==> src/rtl/pwr_seq_if.sv <==
`default_nettype none
// ============================================================================
// Module      : pwr_seq_if
// Description : Request/status bundle between the panel power sequencer and
//               its controller.
//               Requests (to sequencer) : on_req, off_req, fault_clr (1-cycle
//                                         pulses), fault (asynchronous level).
//               Status (from sequencer) : en_p14v, en_n14v, en_gvddp,
//                                         en_gvddn, pwr_ready, busy,
//                                         fault_sts, dis_lock.
//               slave modport  = sequencer side
//               master modport = controller side
// Revision    : 1.0 - initial release
// ============================================================================
interface pwr_seq_if;
  logic on_req;
  logic off_req;
  logic fault;
  logic fault_clr;
  logic en_p14v;
  logic en_n14v;
  logic en_gvddp;
  logic en_gvddn;
  logic pwr_ready;
  logic busy;
  logic fault_sts;
  logic dis_lock;

  modport slave (
    input  on_req, off_req, fault, fault_clr,
    output en_p14v, en_n14v, en_gvddp, en_gvddn,
    output pwr_ready, busy, fault_sts, dis_lock
  );

  modport master (
    output on_req, off_req, fault, fault_clr,
    input  en_p14v, en_n14v, en_gvddp, en_gvddn,
    input  pwr_ready, busy, fault_sts, dis_lock
  );
endinterface
`default_nettype wire

==> src/rtl/pwr_seq.sv <==
`default_nettype none
// ============================================================================
// Module      : pwr_seq
// Description : Panel power-rail sequencer. Enables p14v -> n14v -> gvddp ->
//               gvddn spaced T = STEP_MS*CNT1MS*CNT1US clocks apart, drops
//               them in reverse order with the same spacing, and latches a
//               regulator fault that kills all rails at once.
//   Ports     : clk   - system clock
//               rst_n - asynchronous reset, active low
//               bus   - pwr_seq_if.slave request/status bundle
// Revision    : 1.0 - initial release
// ============================================================================
module pwr_seq #(
  parameter int CNT1US  = 81,
  parameter int CNT1MS  = 1000,
  parameter int STEP_MS = 10
) (
  input  logic      clk,
  input  logic      rst_n,
  pwr_seq_if.slave  bus
);

  localparam int c_US_W   = (CNT1US  > 1) ? $clog2(CNT1US)  : 1;
  localparam int c_MS_W   = (CNT1MS  > 1) ? $clog2(CNT1MS)  : 1;
  localparam int c_STEP_W = (STEP_MS > 1) ? $clog2(STEP_MS) : 1;

  localparam logic [c_US_W-1:0]   c_US_LAST   = c_US_W'(CNT1US - 1);
  localparam logic [c_MS_W-1:0]   c_MS_LAST   = c_MS_W'(CNT1MS - 1);
  localparam logic [c_STEP_W-1:0] c_STEP_LAST = c_STEP_W'(STEP_MS - 1);

  // DNk keeps rails 1..k-1 on while waiting to drop rail k-1.
  typedef enum logic [3:0] {
    S_OFF   = 4'd0,
    S_UP1   = 4'd1,
    S_UP2   = 4'd2,
    S_UP3   = 4'd3,
    S_UP4   = 4'd4,
    S_READY = 4'd5,
    S_DN4   = 4'd6,
    S_DN3   = 4'd7,
    S_DN2   = 4'd8,
    S_DN1   = 4'd9,
    S_FAULT = 4'd10
  } state_t;

  state_t               r_state;
  state_t               w_state_next;
  logic                 r_fault_meta;
  logic                 r_fault_s;
  logic [c_US_W-1:0]    r_us;
  logic [c_MS_W-1:0]    r_ms;
  logic [c_STEP_W-1:0]  r_step;
  logic                 w_us_last;
  logic                 w_ms_last;
  logic                 w_step_done;

  // Rail enables: bit0 p14v, bit1 n14v, bit2 gvddp, bit3 gvddn.
  logic [3:0]           r_rails;
  logic                 r_ready;
  logic                 r_busy;
  logic                 r_fault_sts;
  logic                 r_dis_lock;
  logic [3:0]           w_rails;
  logic                 w_ready;
  logic                 w_busy;
  logic                 w_fault_sts;

  assign w_us_last   = (r_us == c_US_LAST);
  assign w_ms_last   = (r_ms == c_MS_LAST);
  // Timer counts 0..T-1 from the entry edge, so the transition lands exactly
  // T edges after entry.
  assign w_step_done = w_us_last && w_ms_last && (r_step == c_STEP_LAST);

  always_comb begin
    w_state_next = r_state;
    w_rails      = 4'b0000;
    w_ready      = 1'b0;
    w_busy       = 1'b0;
    w_fault_sts  = 1'b0;

    if (r_fault_s) begin
      w_state_next = S_FAULT;
    end else begin
      case (r_state)
        S_OFF:   if (!bus.off_req && bus.on_req) w_state_next = S_UP1;
        S_UP1:   if (bus.off_req) w_state_next = S_OFF;
                 else if (w_step_done) w_state_next = S_UP2;
        S_UP2:   if (bus.off_req) w_state_next = S_DN2;
                 else if (w_step_done) w_state_next = S_UP3;
        S_UP3:   if (bus.off_req) w_state_next = S_DN3;
                 else if (w_step_done) w_state_next = S_UP4;
        S_UP4:   if (bus.off_req) w_state_next = S_DN4;
                 else if (w_step_done) w_state_next = S_READY;
        S_READY: if (bus.off_req) w_state_next = S_DN4;
        S_DN4:   if (w_step_done) w_state_next = S_DN3;
        S_DN3:   if (w_step_done) w_state_next = S_DN2;
        S_DN2:   if (w_step_done) w_state_next = S_OFF;
        S_DN1:   if (w_step_done) w_state_next = S_OFF;
        S_FAULT: if (bus.fault_clr) w_state_next = S_OFF;
        default: w_state_next = S_OFF;
      endcase
    end

    // Outputs are decoded from the next state and registered, so they
    // change on the same edge as the state.
    case (w_state_next)
      S_UP1:   begin w_rails = 4'b0001; w_busy = 1'b1; end
      S_UP2:   begin w_rails = 4'b0011; w_busy = 1'b1; end
      S_UP3:   begin w_rails = 4'b0111; w_busy = 1'b1; end
      S_UP4:   begin w_rails = 4'b1111; w_busy = 1'b1; end
      S_READY: begin w_rails = 4'b1111; w_ready = 1'b1; end
      S_DN4:   begin w_rails = 4'b0111; w_busy = 1'b1; end
      S_DN3:   begin w_rails = 4'b0011; w_busy = 1'b1; end
      S_DN2:   begin w_rails = 4'b0001; w_busy = 1'b1; end
      S_DN1:   begin w_rails = 4'b0000; w_busy = 1'b1; end
      S_FAULT: w_fault_sts = 1'b1;
      default: ;
    endcase
  end

  always_ff @(posedge clk or negedge rst_n) begin
    if (!rst_n) begin
      r_state      <= S_OFF;
      r_fault_meta <= 1'b0;
      r_fault_s    <= 1'b0;
      r_us         <= '0;
      r_ms         <= '0;
      r_step       <= '0;
      r_rails      <= 4'b0000;
      r_ready      <= 1'b0;
      r_busy       <= 1'b0;
      r_fault_sts  <= 1'b0;
      r_dis_lock   <= 1'b0;
    end else begin
      r_fault_meta <= bus.fault;
      r_fault_s    <= r_fault_meta;
      r_state      <= w_state_next;
      r_rails      <= w_rails;
      r_ready      <= w_ready;
      r_busy       <= w_busy;
      r_fault_sts  <= w_fault_sts;
      r_dis_lock   <= w_busy | w_fault_sts;

      if (w_state_next != r_state) begin
        r_us   <= '0;
        r_ms   <= '0;
        r_step <= '0;
      end else if (w_us_last) begin
        r_us <= '0;
        if (w_ms_last) begin
          r_ms   <= '0;
          r_step <= (r_step == c_STEP_LAST) ? '0 : r_step + c_STEP_W'(1);
        end else begin
          r_ms <= r_ms + c_MS_W'(1);
        end
      end else begin
        r_us <= r_us + c_US_W'(1);
      end
    end
  end

  assign bus.en_p14v   = r_rails[0];
  assign bus.en_n14v   = r_rails[1];
  assign bus.en_gvddp  = r_rails[2];
  assign bus.en_gvddn  = r_rails[3];
  assign bus.pwr_ready = r_ready;
  assign bus.busy      = r_busy;
  assign bus.fault_sts = r_fault_sts;
  assign bus.dis_lock  = r_dis_lock;

endmodule
`default_nettype wire
==> src/flat_wrapper.sv <==
// flat-port wrapper written by rule: the top's interface ports become plain ports
module pwr_seq_flat 
#(
  parameter int CNT1US  = 81,
  parameter int CNT1MS  = 1000,
  parameter int STEP_MS = 10
)
  (clk, rst_n, bus_on_req, bus_off_req, bus_fault, bus_fault_clr, bus_en_p14v, bus_en_n14v, bus_en_gvddp, bus_en_gvddn, bus_pwr_ready, bus_busy, bus_fault_sts, bus_dis_lock);
  pwr_seq_if bus_i ();
  input  logic clk;
  input  logic rst_n;
  input wire logic [$bits(bus_i.on_req)-1:0] bus_on_req;
  input wire logic [$bits(bus_i.off_req)-1:0] bus_off_req;
  input wire logic [$bits(bus_i.fault)-1:0] bus_fault;
  input wire logic [$bits(bus_i.fault_clr)-1:0] bus_fault_clr;
  output wire logic [$bits(bus_i.en_p14v)-1:0] bus_en_p14v;
  output wire logic [$bits(bus_i.en_n14v)-1:0] bus_en_n14v;
  output wire logic [$bits(bus_i.en_gvddp)-1:0] bus_en_gvddp;
  output wire logic [$bits(bus_i.en_gvddn)-1:0] bus_en_gvddn;
  output wire logic [$bits(bus_i.pwr_ready)-1:0] bus_pwr_ready;
  output wire logic [$bits(bus_i.busy)-1:0] bus_busy;
  output wire logic [$bits(bus_i.fault_sts)-1:0] bus_fault_sts;
  output wire logic [$bits(bus_i.dis_lock)-1:0] bus_dis_lock;
  assign bus_i.on_req = bus_on_req;
  assign bus_i.off_req = bus_off_req;
  assign bus_i.fault = bus_fault;
  assign bus_i.fault_clr = bus_fault_clr;
  assign bus_en_p14v = bus_i.en_p14v;
  assign bus_en_n14v = bus_i.en_n14v;
  assign bus_en_gvddp = bus_i.en_gvddp;
  assign bus_en_gvddn = bus_i.en_gvddn;
  assign bus_pwr_ready = bus_i.pwr_ready;
  assign bus_busy = bus_i.busy;
  assign bus_fault_sts = bus_i.fault_sts;
  assign bus_dis_lock = bus_i.dis_lock;
  pwr_seq #(.CNT1US(CNT1US), .CNT1MS(CNT1MS), .STEP_MS(STEP_MS)) u_core (.clk(clk), .rst_n(rst_n), .bus(bus_i));
endmodule
==> config.mk <==
export PLATFORM = asap7
export DESIGN_NAME = pwr_seq_flat
export DESIGN_NICKNAME = d
export VERILOG_FILES = /design/src/rtl/pwr_seq_if.sv /design/src/rtl/pwr_seq.sv /design/src/flat_wrapper.sv
export SDC_FILE = /design/constraint.sdc
export NUM_CORES = 1
export LEC_CHECK = 0
export BUFFER_PORTS_ARGS = -buffer_cell BUFx4_ASAP7_75t_R
export CORE_ASPECT_RATIO = 0.75
export CORE_UTILIZATION = 61
export CORNER = WC
export DETAILED_ROUTE_END_ITERATION = 6
export PLACE_DENSITY = 0.89
export REMOVE_ABC_BUFFERS = 1
export SETUP_SLACK_MARGIN = 2.0
export SLEW_MARGIN = 20
export SYNTH_ARGS = -nofsm -noshare
export SYNTH_HDL_FRONTEND = slang
export SYNTH_SLANG_ARGS = --single-unit
==> constraint.sdc <==
# times in ps, capacitances in fF
create_clock -name clk -period 630 [get_ports clk]
set_input_delay 126 -clock clk [delete_from_list [all_inputs] [get_ports clk]]
set_output_delay 126 -clock clk [all_outputs]
set_load 2 [all_outputs]
==> qor.txt, run 1 <==
Status - completed
FF+latch count, synth - 35
CORE AREA - 52.3 um2
Crit path kind - reg -> reg
M2 wire length - 209 um
Total Power - 88.6 uW
Max-slew violations - 0
Clk slew on worst S/H paths - 55 ps
Maximum fanout along the worst path - 20
RePlAce Congestion - 0.526
Setup TNS Final - 0 ps
Final std cells w/o fill - 336
Area growth from synthesis to layout - 12.9%
Hold Path Depth - 1
Seq pwr share - 0.414
Top_reg_cell synth - DFFASRHQNx1
Mapped Area - 32.8 um2
Inserted Diodes - 0
I/O Buffers - 13
Wirelength per Cell - 1.58 um
Synth cell types - 39
Largest net degree at the start of global routing - 36
Routed M4 length - 56 um
Switch share - 0.359
Setup crit end kind - register
Skew-Pair Late Insertion Delay - 79 ps
FF+latch area - 13.3 um2
DR iter-0 viols - 58
Antenna Nets Post-Route - 0
Dpl cells - 327
Multi-input logic area - 16.3 um2
Peak VDD IR - 0.00114 V
# setup viols final - 0
M4 Use GR - 0.0216
Fmax - 1610 MHz
CTS tree - built
Global-route M2 utilization - 0.192
Sink Count - 35
Sequential-to-total area share from yosys stat - 0.404
Worst endpoint data arrival time - 671 ps
WL M3 - 259 um
GR Util M3 - 0.155
CTS Hold Bufs - 0
TritonRoute pass-1 iters - 4
DRT Wirelength - 532 um
Die height - 8.35 um
Grt ovf - 0
Vias in the first global route - 2046
Htree depth - 2
DR vias - 2266
Total track usage - 0.0786
Site row count - 23
WP data required - 681 ps
NumNets Final - 295
Psw - 31.8 uW
Leakage - 389 nW
Die Wd - 10.5 um
Critical Path Start Type - register
Synthesized netlist cell count - 235
Root Driver - BUFx2
Final period utilization - 0.984
Clock Skew - 8.09 ps
Synth area leader - DFFASRHQNx1
Residual DRC - 0
Comb power frac - 0.234
Vias/cell - 6.74
Avg Inst Size Synth - 0.140 um2
YS warnings - 1
Die area - 87.4 um2
Slew @ Worst Pin - 146 ps
Busiest grt layer - M2
Final min period - 620 ps
TritonCTS buffer count - 5
Hold/Removal Path Class - in -> reg
HPWL after detailed placement - 404 um
Rel. slew slack - 0.544
Synth async-reset ratio - 1.00
Initial core utilization - 0.627
CTS Buffer Depth - 2
Internal power - 56.4 uW
Clock share of power - 0.352
First-pass GRT wire length - 899 um
Reg2reg path depth - 8
RSZ-0062 raised after global routing - false
Share of cells above drive strength 1 - 0.328
Area contributors post-synth - DFFASRHQNx1 40%, OA21x2 5.3%, AND3x1 4.8%, AND2x2 4.5%, INVx1 4.4%
Pwr per Cell Area - 2390 nW/um2
Top-Level Pins - 14
Fill cells - 259
Synth top area share - 0.404
# Max-Cap Violations - 0
Final Hold Fails - 0
## sequential cells by signal, summed over array words and instances (netlist names), 4 cells and up
name            count
u_core.r_ms        10
u_core.r_rails      4
u_core.r_state      4
u_core.r_step       4
u_core.r_us         7
## metrics by stage
step	utilization	hold WS, ps	area (um2)	setup slack [ps]
after CTS	0.707	49.0	37.0	2.92
after floorplan	-	67.2	32.6	-56.0
after global placement	0.692	68.3	36.2	23.8
final	0.708	50.0	37.1	10.3
after global routing	0.708	45.0	37.1	2.19
after detailed placement	0.692	69.1	36.2	7.90
## routing by layer
layer | part of all wire | up-vias
M7 | 0 | -
M6 | 0 | 0
M5 | 0.013 | 0
M4 | 0.11 | 9
M3 | 0.49 | 142
M2 | 0.39 | 1230
M1 | - | 885
## power by group through the flow
stage               clock (mW)  combinational [mW]  sequential [mW]
floorplan                    0              0.0138           0.0385
global route            0.0326              0.0218           0.0369
global placement             0              0.0204           0.0378
CTS                     0.0314              0.0205           0.0367
finish                  0.0312              0.0207           0.0367
detailed placement           0              0.0205           0.0378
## worst paths after layout
path                                                 end                          start  slack (ps)
setup / recovery              u_core.r_ms[8]$_DFFE_PN0P_     u_core.r_ms[2]$_DFFE_PN0P_          10
hold / removal             u_core.r_fault_meta$_DFF_PN0_                      bus_fault          50
setup reg to reg              u_core.r_ms[8]$_DFFE_PN0P_     u_core.r_ms[2]$_DFFE_PN0P_          10
hold reg to reg               u_core.r_fault_s$_DFF_PN0_  u_core.r_fault_meta$_DFF_PN0_          68
max in group asynchronous       u_core.r_us[6]$_DFF_PN0_                          rst_n         528
min in group asynchronous     u_core.r_ms[9]$_DFFE_PN0P_                          rst_n          58
## timing repair
action	CTS	global route
endpoints found under the setup margin	0	16
setup buffers	0	1
resized for setup	0	1
## final cells by class
| type | count | share of cell area |
|---|---|---|
| Sequential cell | 35 | 0.358 |
| Tap cell | 46 | 0.0362 |
| Clock inverter | 2 | 0.00472 |
| Inverter | 34 | 0.0405 |
| Timing Repair Buffer | 26 | 0.0629 |
| Tie cell | 35 | 0.0413 |
| Multi-Input combinational cell | 152 | 0.441 |
| Clock buffer | 6 | 0.0153 |
## synth_stat cells, types with 4 or more instances
| master | count |
|---|---|
| DFFASRHQNx1 | 35 |
| INVx1 | 33 |
| AND3x1 | 18 |
| AND2x2 | 17 |
| OA21x2 | 17 |
| NOR2x1 | 11 |
| OR3x1 | 11 |
| NAND2x1 | 10 |
| AO21x1 | 7 |
| BUFx6f | 7 |
| OAI21x1 | 7 |
| AND5x1 | 5 |
| OA211x2 | 5 |
| OR4x1 | 5 |
| BUFx2 | 4 |
| XNOR2x2 | 4 |
## cells by family (layout without fill, tap and decap cells)
kind of cell             after synthesis  in the layout  synth area share
AND/OR/NAND/NOR                       97             97             0.285
AO/OA/AOI/OAI                         49             49             0.184
buffers and inverters                 47             68            0.0964
flip-flops                            35             35             0.404
XOR/XNOR                               5              5            0.0244
adder cells (fa/ha/maj)                1              1           0.00400
other                                  1             35           0.00133
## placed cells by master, fill, tap and decap left out, types with 3 or more instances in the layout
| cell | synthesis | layout |
|---|---|---|
| AND2x2 | 17 | 17 |
| OR4x2 | 3 | 3 |
| INVx1 | 33 | 33 |
| AND3x1 | 18 | 18 |
| OA211x2 | 5 | 5 |
| OR3x1 | 11 | 11 |
| OR2x2 | 3 | 3 |
| NOR2x1 | 11 | 11 |
| AND4x1 | 3 | 3 |
| DFFASRHQNx1 | 35 | 35 |
| XNOR2x2 | 4 | 4 |
| OR4x1 | 5 | 5 |
| OAI21x1 | 7 | 7 |
| AO21x1 | 7 | 7 |
| BUFx4 | 0 | 13 |
| TIEHIx1 | 1 | 35 |
| OA21x2 | 17 | 17 |
| BUFx2 | 4 | 16 |
| OA31x2 | 3 | 3 |
| AND5x1 | 5 | 5 |
| NAND2x1 | 10 | 10 |
## worst max-delay path, stage by stage, from the launching register on
cell,delay (ps)
DFFASRHQNx1,114
OR3x2,75
OR5x1,104
OA31x2,51
OA31x2,36
OR5x1,71
AOI221x1,32
BUFx4f,54
AND3x1,48
Power figures use the tool's default switching activity.
==> run 2, diff against run 1 <==
- BUFFER_PORTS_ARGS: -buffer_cell BUFx4_ASAP7_75t_R -> -buffer_cell BUFx2_ASAP7_75t_R
==> run 2 against run 1 <==
Critical path depth is the same. First-iteration DRC count shrank 48%. Total power is 0.15% higher. Register-to-register slack gained 26 ps. Cell count is 0.89% higher. Sequential cell count did not move. Cell area fell by 0.47%. Core utilization fell by 0.33 points. Global-route usage up 0.31 points. Clock skew up 0.78 ps. Clock power is 2% higher. Sequential power rose by 1%. Critical endpoint unchanged. Highest routed layer unchanged.
==> qor.txt, run 2 (synthesis gave the netlist of run 1 again) <==
CORE AREA - 52.3 um2 (unchanged)
Site row count - 23 (unchanged)
Top-Level Pins - 14 (unchanged)
Total track usage - 0.0818 (was 0.0786)
NumNets Final - 298 (was 295)
Setup WS post-layout - 36.0 ps (was 10.3 ps)
Antenna Nets Post-Route - 0 (unchanged)
Hold wc startpoint - bus_fault (unchanged)
Rel. slew slack - 0.235 (was 0.544)
Critical Path Max Stage Delay - 116 ps (was 114 ps)
Largest Register - u_core.r_ms (unchanged)
Root Driver - BUFx2 (unchanged)
Clock Skew - 8.87 ps (was 8.09 ps)
Largest net degree at the start of global routing - 36 (unchanged)
Post-CTS Resized - 0 (unchanged)
Pwr per Cell Area - 2410 nW/um2 (was 2390 nW/um2)
Skew-Pair Late Insertion Delay - 80 ps (was 79 ps)
CTS Buffer Depth - 2 (unchanged)
Crit-path cells - OR3x2 > OR5x1 > OA31x2 > OA31x2 > OR5x1 > AOI221x1 > BUFx5 > AND3x1 (was OR3x2 > OR5x1 > OA31x2 > OA31x2 > OR5x1 > AOI221x1 > BUFx4f > AND3x1)
Final std cells w/o fill - 339 (was 336)
RSZ-0062 raised after global routing - false (unchanged)
Status - completed (unchanged)
RePlAce Congestion - 0.519 (was 0.526)
# Max-Cap Violations - 0 (unchanged)
Residual DRC - 0 (unchanged)
Hold Path Depth - 1 (unchanged)
Sink Count - 35 (unchanged)
Share of cells above drive strength 1 - 0.334 (was 0.328)
DRT Wirelength - 561 um (was 532 um)
DR iter-0 viols - 30 (was 58)
Final min period - 594 ps (was 620 ps)
Worst endpoint data arrival time - 645 ps (was 671 ps)
Commonest cells after routing, fill and taps aside - 35 x DFFASRHQNx1, 35 x TIEHIx1, 33 x INVx1, 33 x BUFx2, 18 x AND3x1 (was 35 x DFFASRHQNx1, 35 x TIEHIx1, 33 x INVx1)
RR Endpoint - u_core.r_ms[8]$_DFFE_PN0P_ (unchanged)
Area growth from synthesis to layout - 12.4% (was 12.9%)
Hold EP - u_core.r_fault_meta$_DFF_PN0_ (unchanged)
Die Wd - 10.5 um (unchanged)
Worst path slowest cell - DFFASRHQNx1 (unchanged)
CTS tree - built (unchanged)
Leading registers by flop count - u_core.r_ms x10, u_core.r_us x7 (unchanged)
# setup viols final - 0 (unchanged)
Max-slew violations - 0 (unchanged)
TritonCTS buffer count - 5 (unchanged)
Crit path kind - reg -> reg (unchanged)
First-pass GRT wire length - 938 um (was 899 um)
CP bufs+invs - 1 (unchanged)
Wirelength per Cell - 1.65 um (was 1.58 um)
Reg2reg path depth - 8 (unchanged)
R2R Setup Slk - 36 ps (was 10 ps)
Grt ovf - 0 (unchanged)
Dpl cells - 331 (was 327)
Setup crit end kind - register (unchanged)
Die height - 8.35 um (unchanged)
Die area - 87.4 um2 (unchanged)
Max FFs per register - 10 (unchanged)
Fmax - 1680 MHz (was 1610 MHz)
Critical Path Start Type - register (unchanged)
Vias/cell - 6.96 (was 6.74)
Maximum fanout along the worst path - 21 (was 20)
WHS - 38.9 ps (was 50.0 ps)
CTS Hold Bufs - 0 (unchanged)
DR vias - 2359 (was 2266)
I/O Buffers - 13 (unchanged)
HPWL after detailed placement - 416 um (was 404 um)
Peak VDD IR - 0.00117 V (was 0.00114 V)
FF-to-FF Start - u_core.r_ms[1]$_DFFE_PN0P_ (was u_core.r_ms[2]$_DFFE_PN0P_)
Final Hold Fails - 0 (unchanged)
Inserted Diodes - 0 (unchanged)
Clk slew on worst S/H paths - 54 ps (was 55 ps)
Slew @ Worst Pin - 245 ps (was 146 ps)
Delay-heaviest family, CP - simple AND/OR/NAND/NOR gates (unchanged)
Post-CTS setup buffers - 0 (unchanged)
Htree depth - 2 (unchanged)
TritonRoute pass-1 iters - 3 (was 4)
Setup TNS Final - 0 ps (unchanged)
Vias in the first global route - 2168 (was 2046)
Final period utilization - 0.943 (was 0.984)
Leakage - 379 nW (was 389 nW)
Post-Place Setup Slack - 43.4 ps (was 7.90 ps)
WP data required - 681 ps (about the same)
CP Launch Point - u_core.r_ms[1]$_DFFE_PN0P_ (was u_core.r_ms[2]$_DFFE_PN0P_)
Initial core utilization - 0.627 (unchanged)
Hold/Removal Path Class - in -> reg (unchanged)
==> run 2: power by group <==
group | internal [mW] | switching (mW) | total (mW)
registers | 0.0347 | 0.00245 | 0.0372
clock network | 0.0130 | 0.0186 | 0.0317
logic | 0.00833 | 0.0113 | 0.0199
==> run 2: layer usage <==
metal | wire (um) | global-route usage | part of all wire
M7 | 0 | 0 | 0
M6 | 0 | 0 | 0
M5 | 6 | 0.0135 | 0.011
M4 | 57 | 0.0244 | 0.10
M3 | 278 | 0.171 | 0.50
M2 | 218 | 0.189 | 0.39
==> run 2: cell type report <==
type / count / area, um2
inverters: 34 / 1.50
clock buffers: 6 / 0.569
tie cells: 35 / 1.53
multi-input cells: 152 / 16.3
clock inverters: 2 / 0.175
well taps: 46 / 1.34
fillers: 285 / 15.4
flip-flops and latches: 35 / 13.3
repair buffers: 29 / 2.16
==> run 2: through the flow <==
step,power [mW],util,cell area (um2)
detailed placement,0.0581,0.691,36.1
CTS,0.0887,0.705,36.9
global route,0.0918,0.705,36.9
global placement,0.0578,0.691,36.1
finish,0.0888,0.705,36.9
floorplan,0.0522,-,32.6
==> run 2: worst max-delay path by stage <==
stage	to	slack, ps	cells after the start
2_1_floorplan	u_core.r_ms[2]$_DFFE_PN0P_	-56	7
3_3_place_gp	u_core.r_ms[2]$_DFFE_PN0P_	51	8
3_5_place_dp	u_core.r_ms[2]$_DFFE_PN0P_	43	8
4_1_cts	u_core.r_ms[8]$_DFFE_PN0P_	37	8
5_1_grt	u_core.r_ms[8]$_DFFE_PN0P_	18	8
6_report	u_core.r_ms[8]$_DFFE_PN0P_	36	8
==> run 3, diff against run 2 <==
- CELL_PAD_IN_SITES_DETAIL_PLACEMENT: default -> 2
- CELL_PAD_IN_SITES_GLOBAL_PLACEMENT: default -> 2
- CORE_UTILIZATION: 61 -> 42
==> run 3 against run 2 <==
Register-to-register slack lost 9 ps. First-iteration DRC count up 23%. Combinational power increased by 9%. Via count is 0.21% higher.
==> qor.txt, run 3 (synthesis gave the netlist of run 1 again) <==
Htree depth - 2 (unchanged)
RSZ-0062 raised after global routing - false (unchanged)
Worst path slowest cell - DFFASRHQNx1 (unchanged)
TritonCTS buffer count - 5 (unchanged)
Peak VDD IR - 0.000860 V (was 0.00117 V)
CORE AREA - 76.7 um2 (was 52.3 um2)
Residual DRC - 0 (unchanged)
CTS tree - built (unchanged)
Setup crit end kind - register (unchanged)
Largest Register - u_core.r_ms (unchanged)
Grt ovf - 0 (unchanged)
M2 wire length - 301 um (was 218 um)
Hold/Removal Path Class - in -> async (was in -> reg)
Rel. slew slack - 0.603 (was 0.235)
Critical path depth - 8 (unchanged)
CP endpoint - u_core.r_us[5]$_DFF_PN0_ (was u_core.r_ms[8]$_DFFE_PN0P_)
Slew @ Worst Pin - 127 ps (was 245 ps)
Crit path kind - reg -> reg (unchanged)
Seq pwr share - 0.405 (was 0.419)
Die height - 9.66 um (was 8.35 um)
Antenna Nets Post-Route - 0 (unchanged)
Inserted Diodes - 0 (unchanged)
Area growth from synthesis to layout - 14.6% (was 12.4%)
Maximum fanout along the worst path - 21 (unchanged)
Site row count - 28 (was 23)
R2R Setup Slk - 27 ps (was 36 ps)
Die Wd - 12.2 um (was 10.5 um)
Delay-heaviest family, CP - simple AND/OR/NAND/NOR gates (unchanged)
Commonest cells after routing, fill and taps aside - 35 x DFFASRHQNx1, 35 x TIEHIx1, 34 x BUFx2 (was 35 x DFFASRHQNx1, 35 x TIEHIx1, 33 x INVx1, 33 x BUFx2, 18 x AND3x1)
Vias/cell - 6.72 (was 6.96)
Status - completed (unchanged)
Final min period - 603 ps (was 594 ps)
Leakage - 387 nW (was 379 nW)
CTS Buffer Depth - 2 (unchanged)
CP bufs+invs - 1 (unchanged)
Clk slew on worst S/H paths - 61 ps (was 54 ps)
Final std cells w/o fill - 352 (was 339)
FF-to-FF Start - u_core.r_ms[1]$_DFFE_PN0P_ (unchanged)
Reg2reg path depth - 8 (unchanged)
Fill cells - 530 (was 285)
# setup viols final - 0 (unchanged)
Initial core utilization - 0.428 (was 0.627)
Max FFs per register - 10 (unchanged)
Routed M4 length - 34 um (was 57 um)
Total Power - 90.7 uW (was 88.8 uW)
HPWL after detailed placement - 518 um (was 416 um)
Clock share of power - 0.357 (about the same)
Sink Count - 35 (unchanged)
Max-slew violations - 0 (unchanged)
Vias in the first global route - 2263 (was 2168)
Dpl cells - 342 (was 331)
WHS - 31.7 ps (was 38.9 ps)
Pwr per Cell Area - 2410 nW/um2 (about the same)
Finished Core Util - 0.490 (was 0.705)
Largest net degree at the start of global routing - 36 (unchanged)
I/O Buffers - 13 (unchanged)
Critical Path Start Type - register (unchanged)
NumNets Final - 301 (was 298)
Post-CTS Resized - 0 (unchanged)
Switch share - 0.371 (was 0.365)
Post-Place Setup Slack - 34.3 ps (was 43.4 ps)
Clock Skew - 9.95 ps (was 8.87 ps)
Share of cells above drive strength 1 - 0.341 (was 0.334)
Final period utilization - 0.958 (was 0.943)
Top-Level Pins - 14 (unchanged)
Skew-Pair Late Insertion Delay - 82 ps (was 80 ps)
WP data required - 683 ps (was 681 ps)
First-pass GRT wire length - 1120 um (was 938 um)
Wirelength per Cell - 1.94 um (was 1.65 um)
TritonRoute pass-1 iters - 2 (was 3)
DRT Wirelength - 684 um (was 561 um)
RR Endpoint - u_core.r_us[5]$_DFF_PN0_ (was u_core.r_ms[8]$_DFFE_PN0P_)
Setup WS post-layout - 26.7 ps (was 36.0 ps)
Worst endpoint data arrival time - 657 ps (was 645 ps)
RePlAce Congestion - 0.587 (was 0.519)
Fmax - 1660 MHz (was 1680 MHz)
Total track usage - 0.0756 (was 0.0818)
Critical Path Max Stage Delay - 117 ps (was 116 ps)
DR iter-0 viols - 37 (was 30)
Die area - 118 um2 (was 87.4 um2)
# Max-Cap Violations - 0 (unchanged)
Internal power - 56.6 uW (was 56.0 uW)
Root Driver - BUFx2 (unchanged)
CP Launch Point - u_core.r_ms[1]$_DFFE_PN0P_ (unchanged)
Crit-path cells - OR3x2 > OR5x1 > OA31x2 > OA31x2 > OR5x1 > AOI221x1 > BUFx5 > AND3x1 (unchanged)
Post-CTS setup buffers - 0 (unchanged)
CTS Hold Bufs - 0 (unchanged)
Psw - 33.7 uW (was 32.4 uW)
Comb power frac - 0.238 (was 0.224)
WL M3 - 339 um (was 278 um)
DR vias - 2364 (was 2359)
Final Hold Fails - 0 (unchanged)
Leading registers by flop count - u_core.r_ms x10, u_core.r_us x7 (unchanged)
==> run 3: cell types whose count changed in the layout (fill, tap and decap cells not counted), sizes merged <==
| cell | before | now |
|---|---|---|
| BUF | 35 | 38 |
==> run 3: area by class of cell <==
cell class	instances	area, um2	share of cell area
Timing Repair Buffer	32	2.58	0.0686
Inverter	34	1.50	0.0399
Sequential cell	35	13.3	0.353
Tie cell	35	1.53	0.0407
Tap cell	56	1.63	0.0434
Multi-Input combinational cell	152	16.3	0.435
Clock buffer	6	0.569	0.0151
Clock inverter	2	0.175	0.00465
==> run 3: power by group through the flow <==
stage | Combinational [mW] | Clock (mW) | Sequential (mW)
CTS | 0.0211 | 0.0332 | 0.0367
global route | 0.0229 | 0.0344 | 0.0369
detailed placement | 0.0211 | 0 | 0.0378
floorplan | 0.0138 | 0 | 0.0385
global placement | 0.0206 | 0 | 0.0377
finish | 0.0216 | 0.0324 | 0.0367
==> run 3: worst min path at each step <==
| stage | end | slack (ps) |
|---|---|---|
| 6_report | u_core.r_ms[7]$_DFFE_PN0P_ | 32 |
| 5_1_grt | u_core.r_fault_meta$_DFF_PN0_ | 28 |
| 4_1_cts | u_core.r_fault_meta$_DFF_PN0_ | 33 |
| 3_5_place_dp | u_core.r_fault_s$_DFF_PN0_ | 70 |
| 3_3_place_gp | u_core.r_fault_s$_DFF_PN0_ | 68 |
| 2_1_floorplan | u_core.r_fault_s$_DFF_PN0_ | 67 |
==> run 3: metal layers <==
metal,part of all wire,GRT usage,vias up
M7,0,0,-
M6,0,0,0
M5,0.015,0.0151,0
M4,0.050,0.0193,13
M3,0.50,0.153,74
M2,0.44,0.179,1380
M1,-,-,897
==> run 3: worst register-to-register path, delay by kind of cell, from the launching register on <==
kind	cells	stage delay [ps]
simple gates	4	290
compound gates	3	115
buf+inv	1	55
flops	1	117
==> run 3: through the flow <==
step | setup TNS [ps] | instance area [um2]
after floorplan | -828 | 32.6
after detailed placement | 0 | 36.5
after global placement | 0 | 36.5
after CTS | 0 | 37.3
after global routing | 0 | 37.6
final | 0 | 37.6
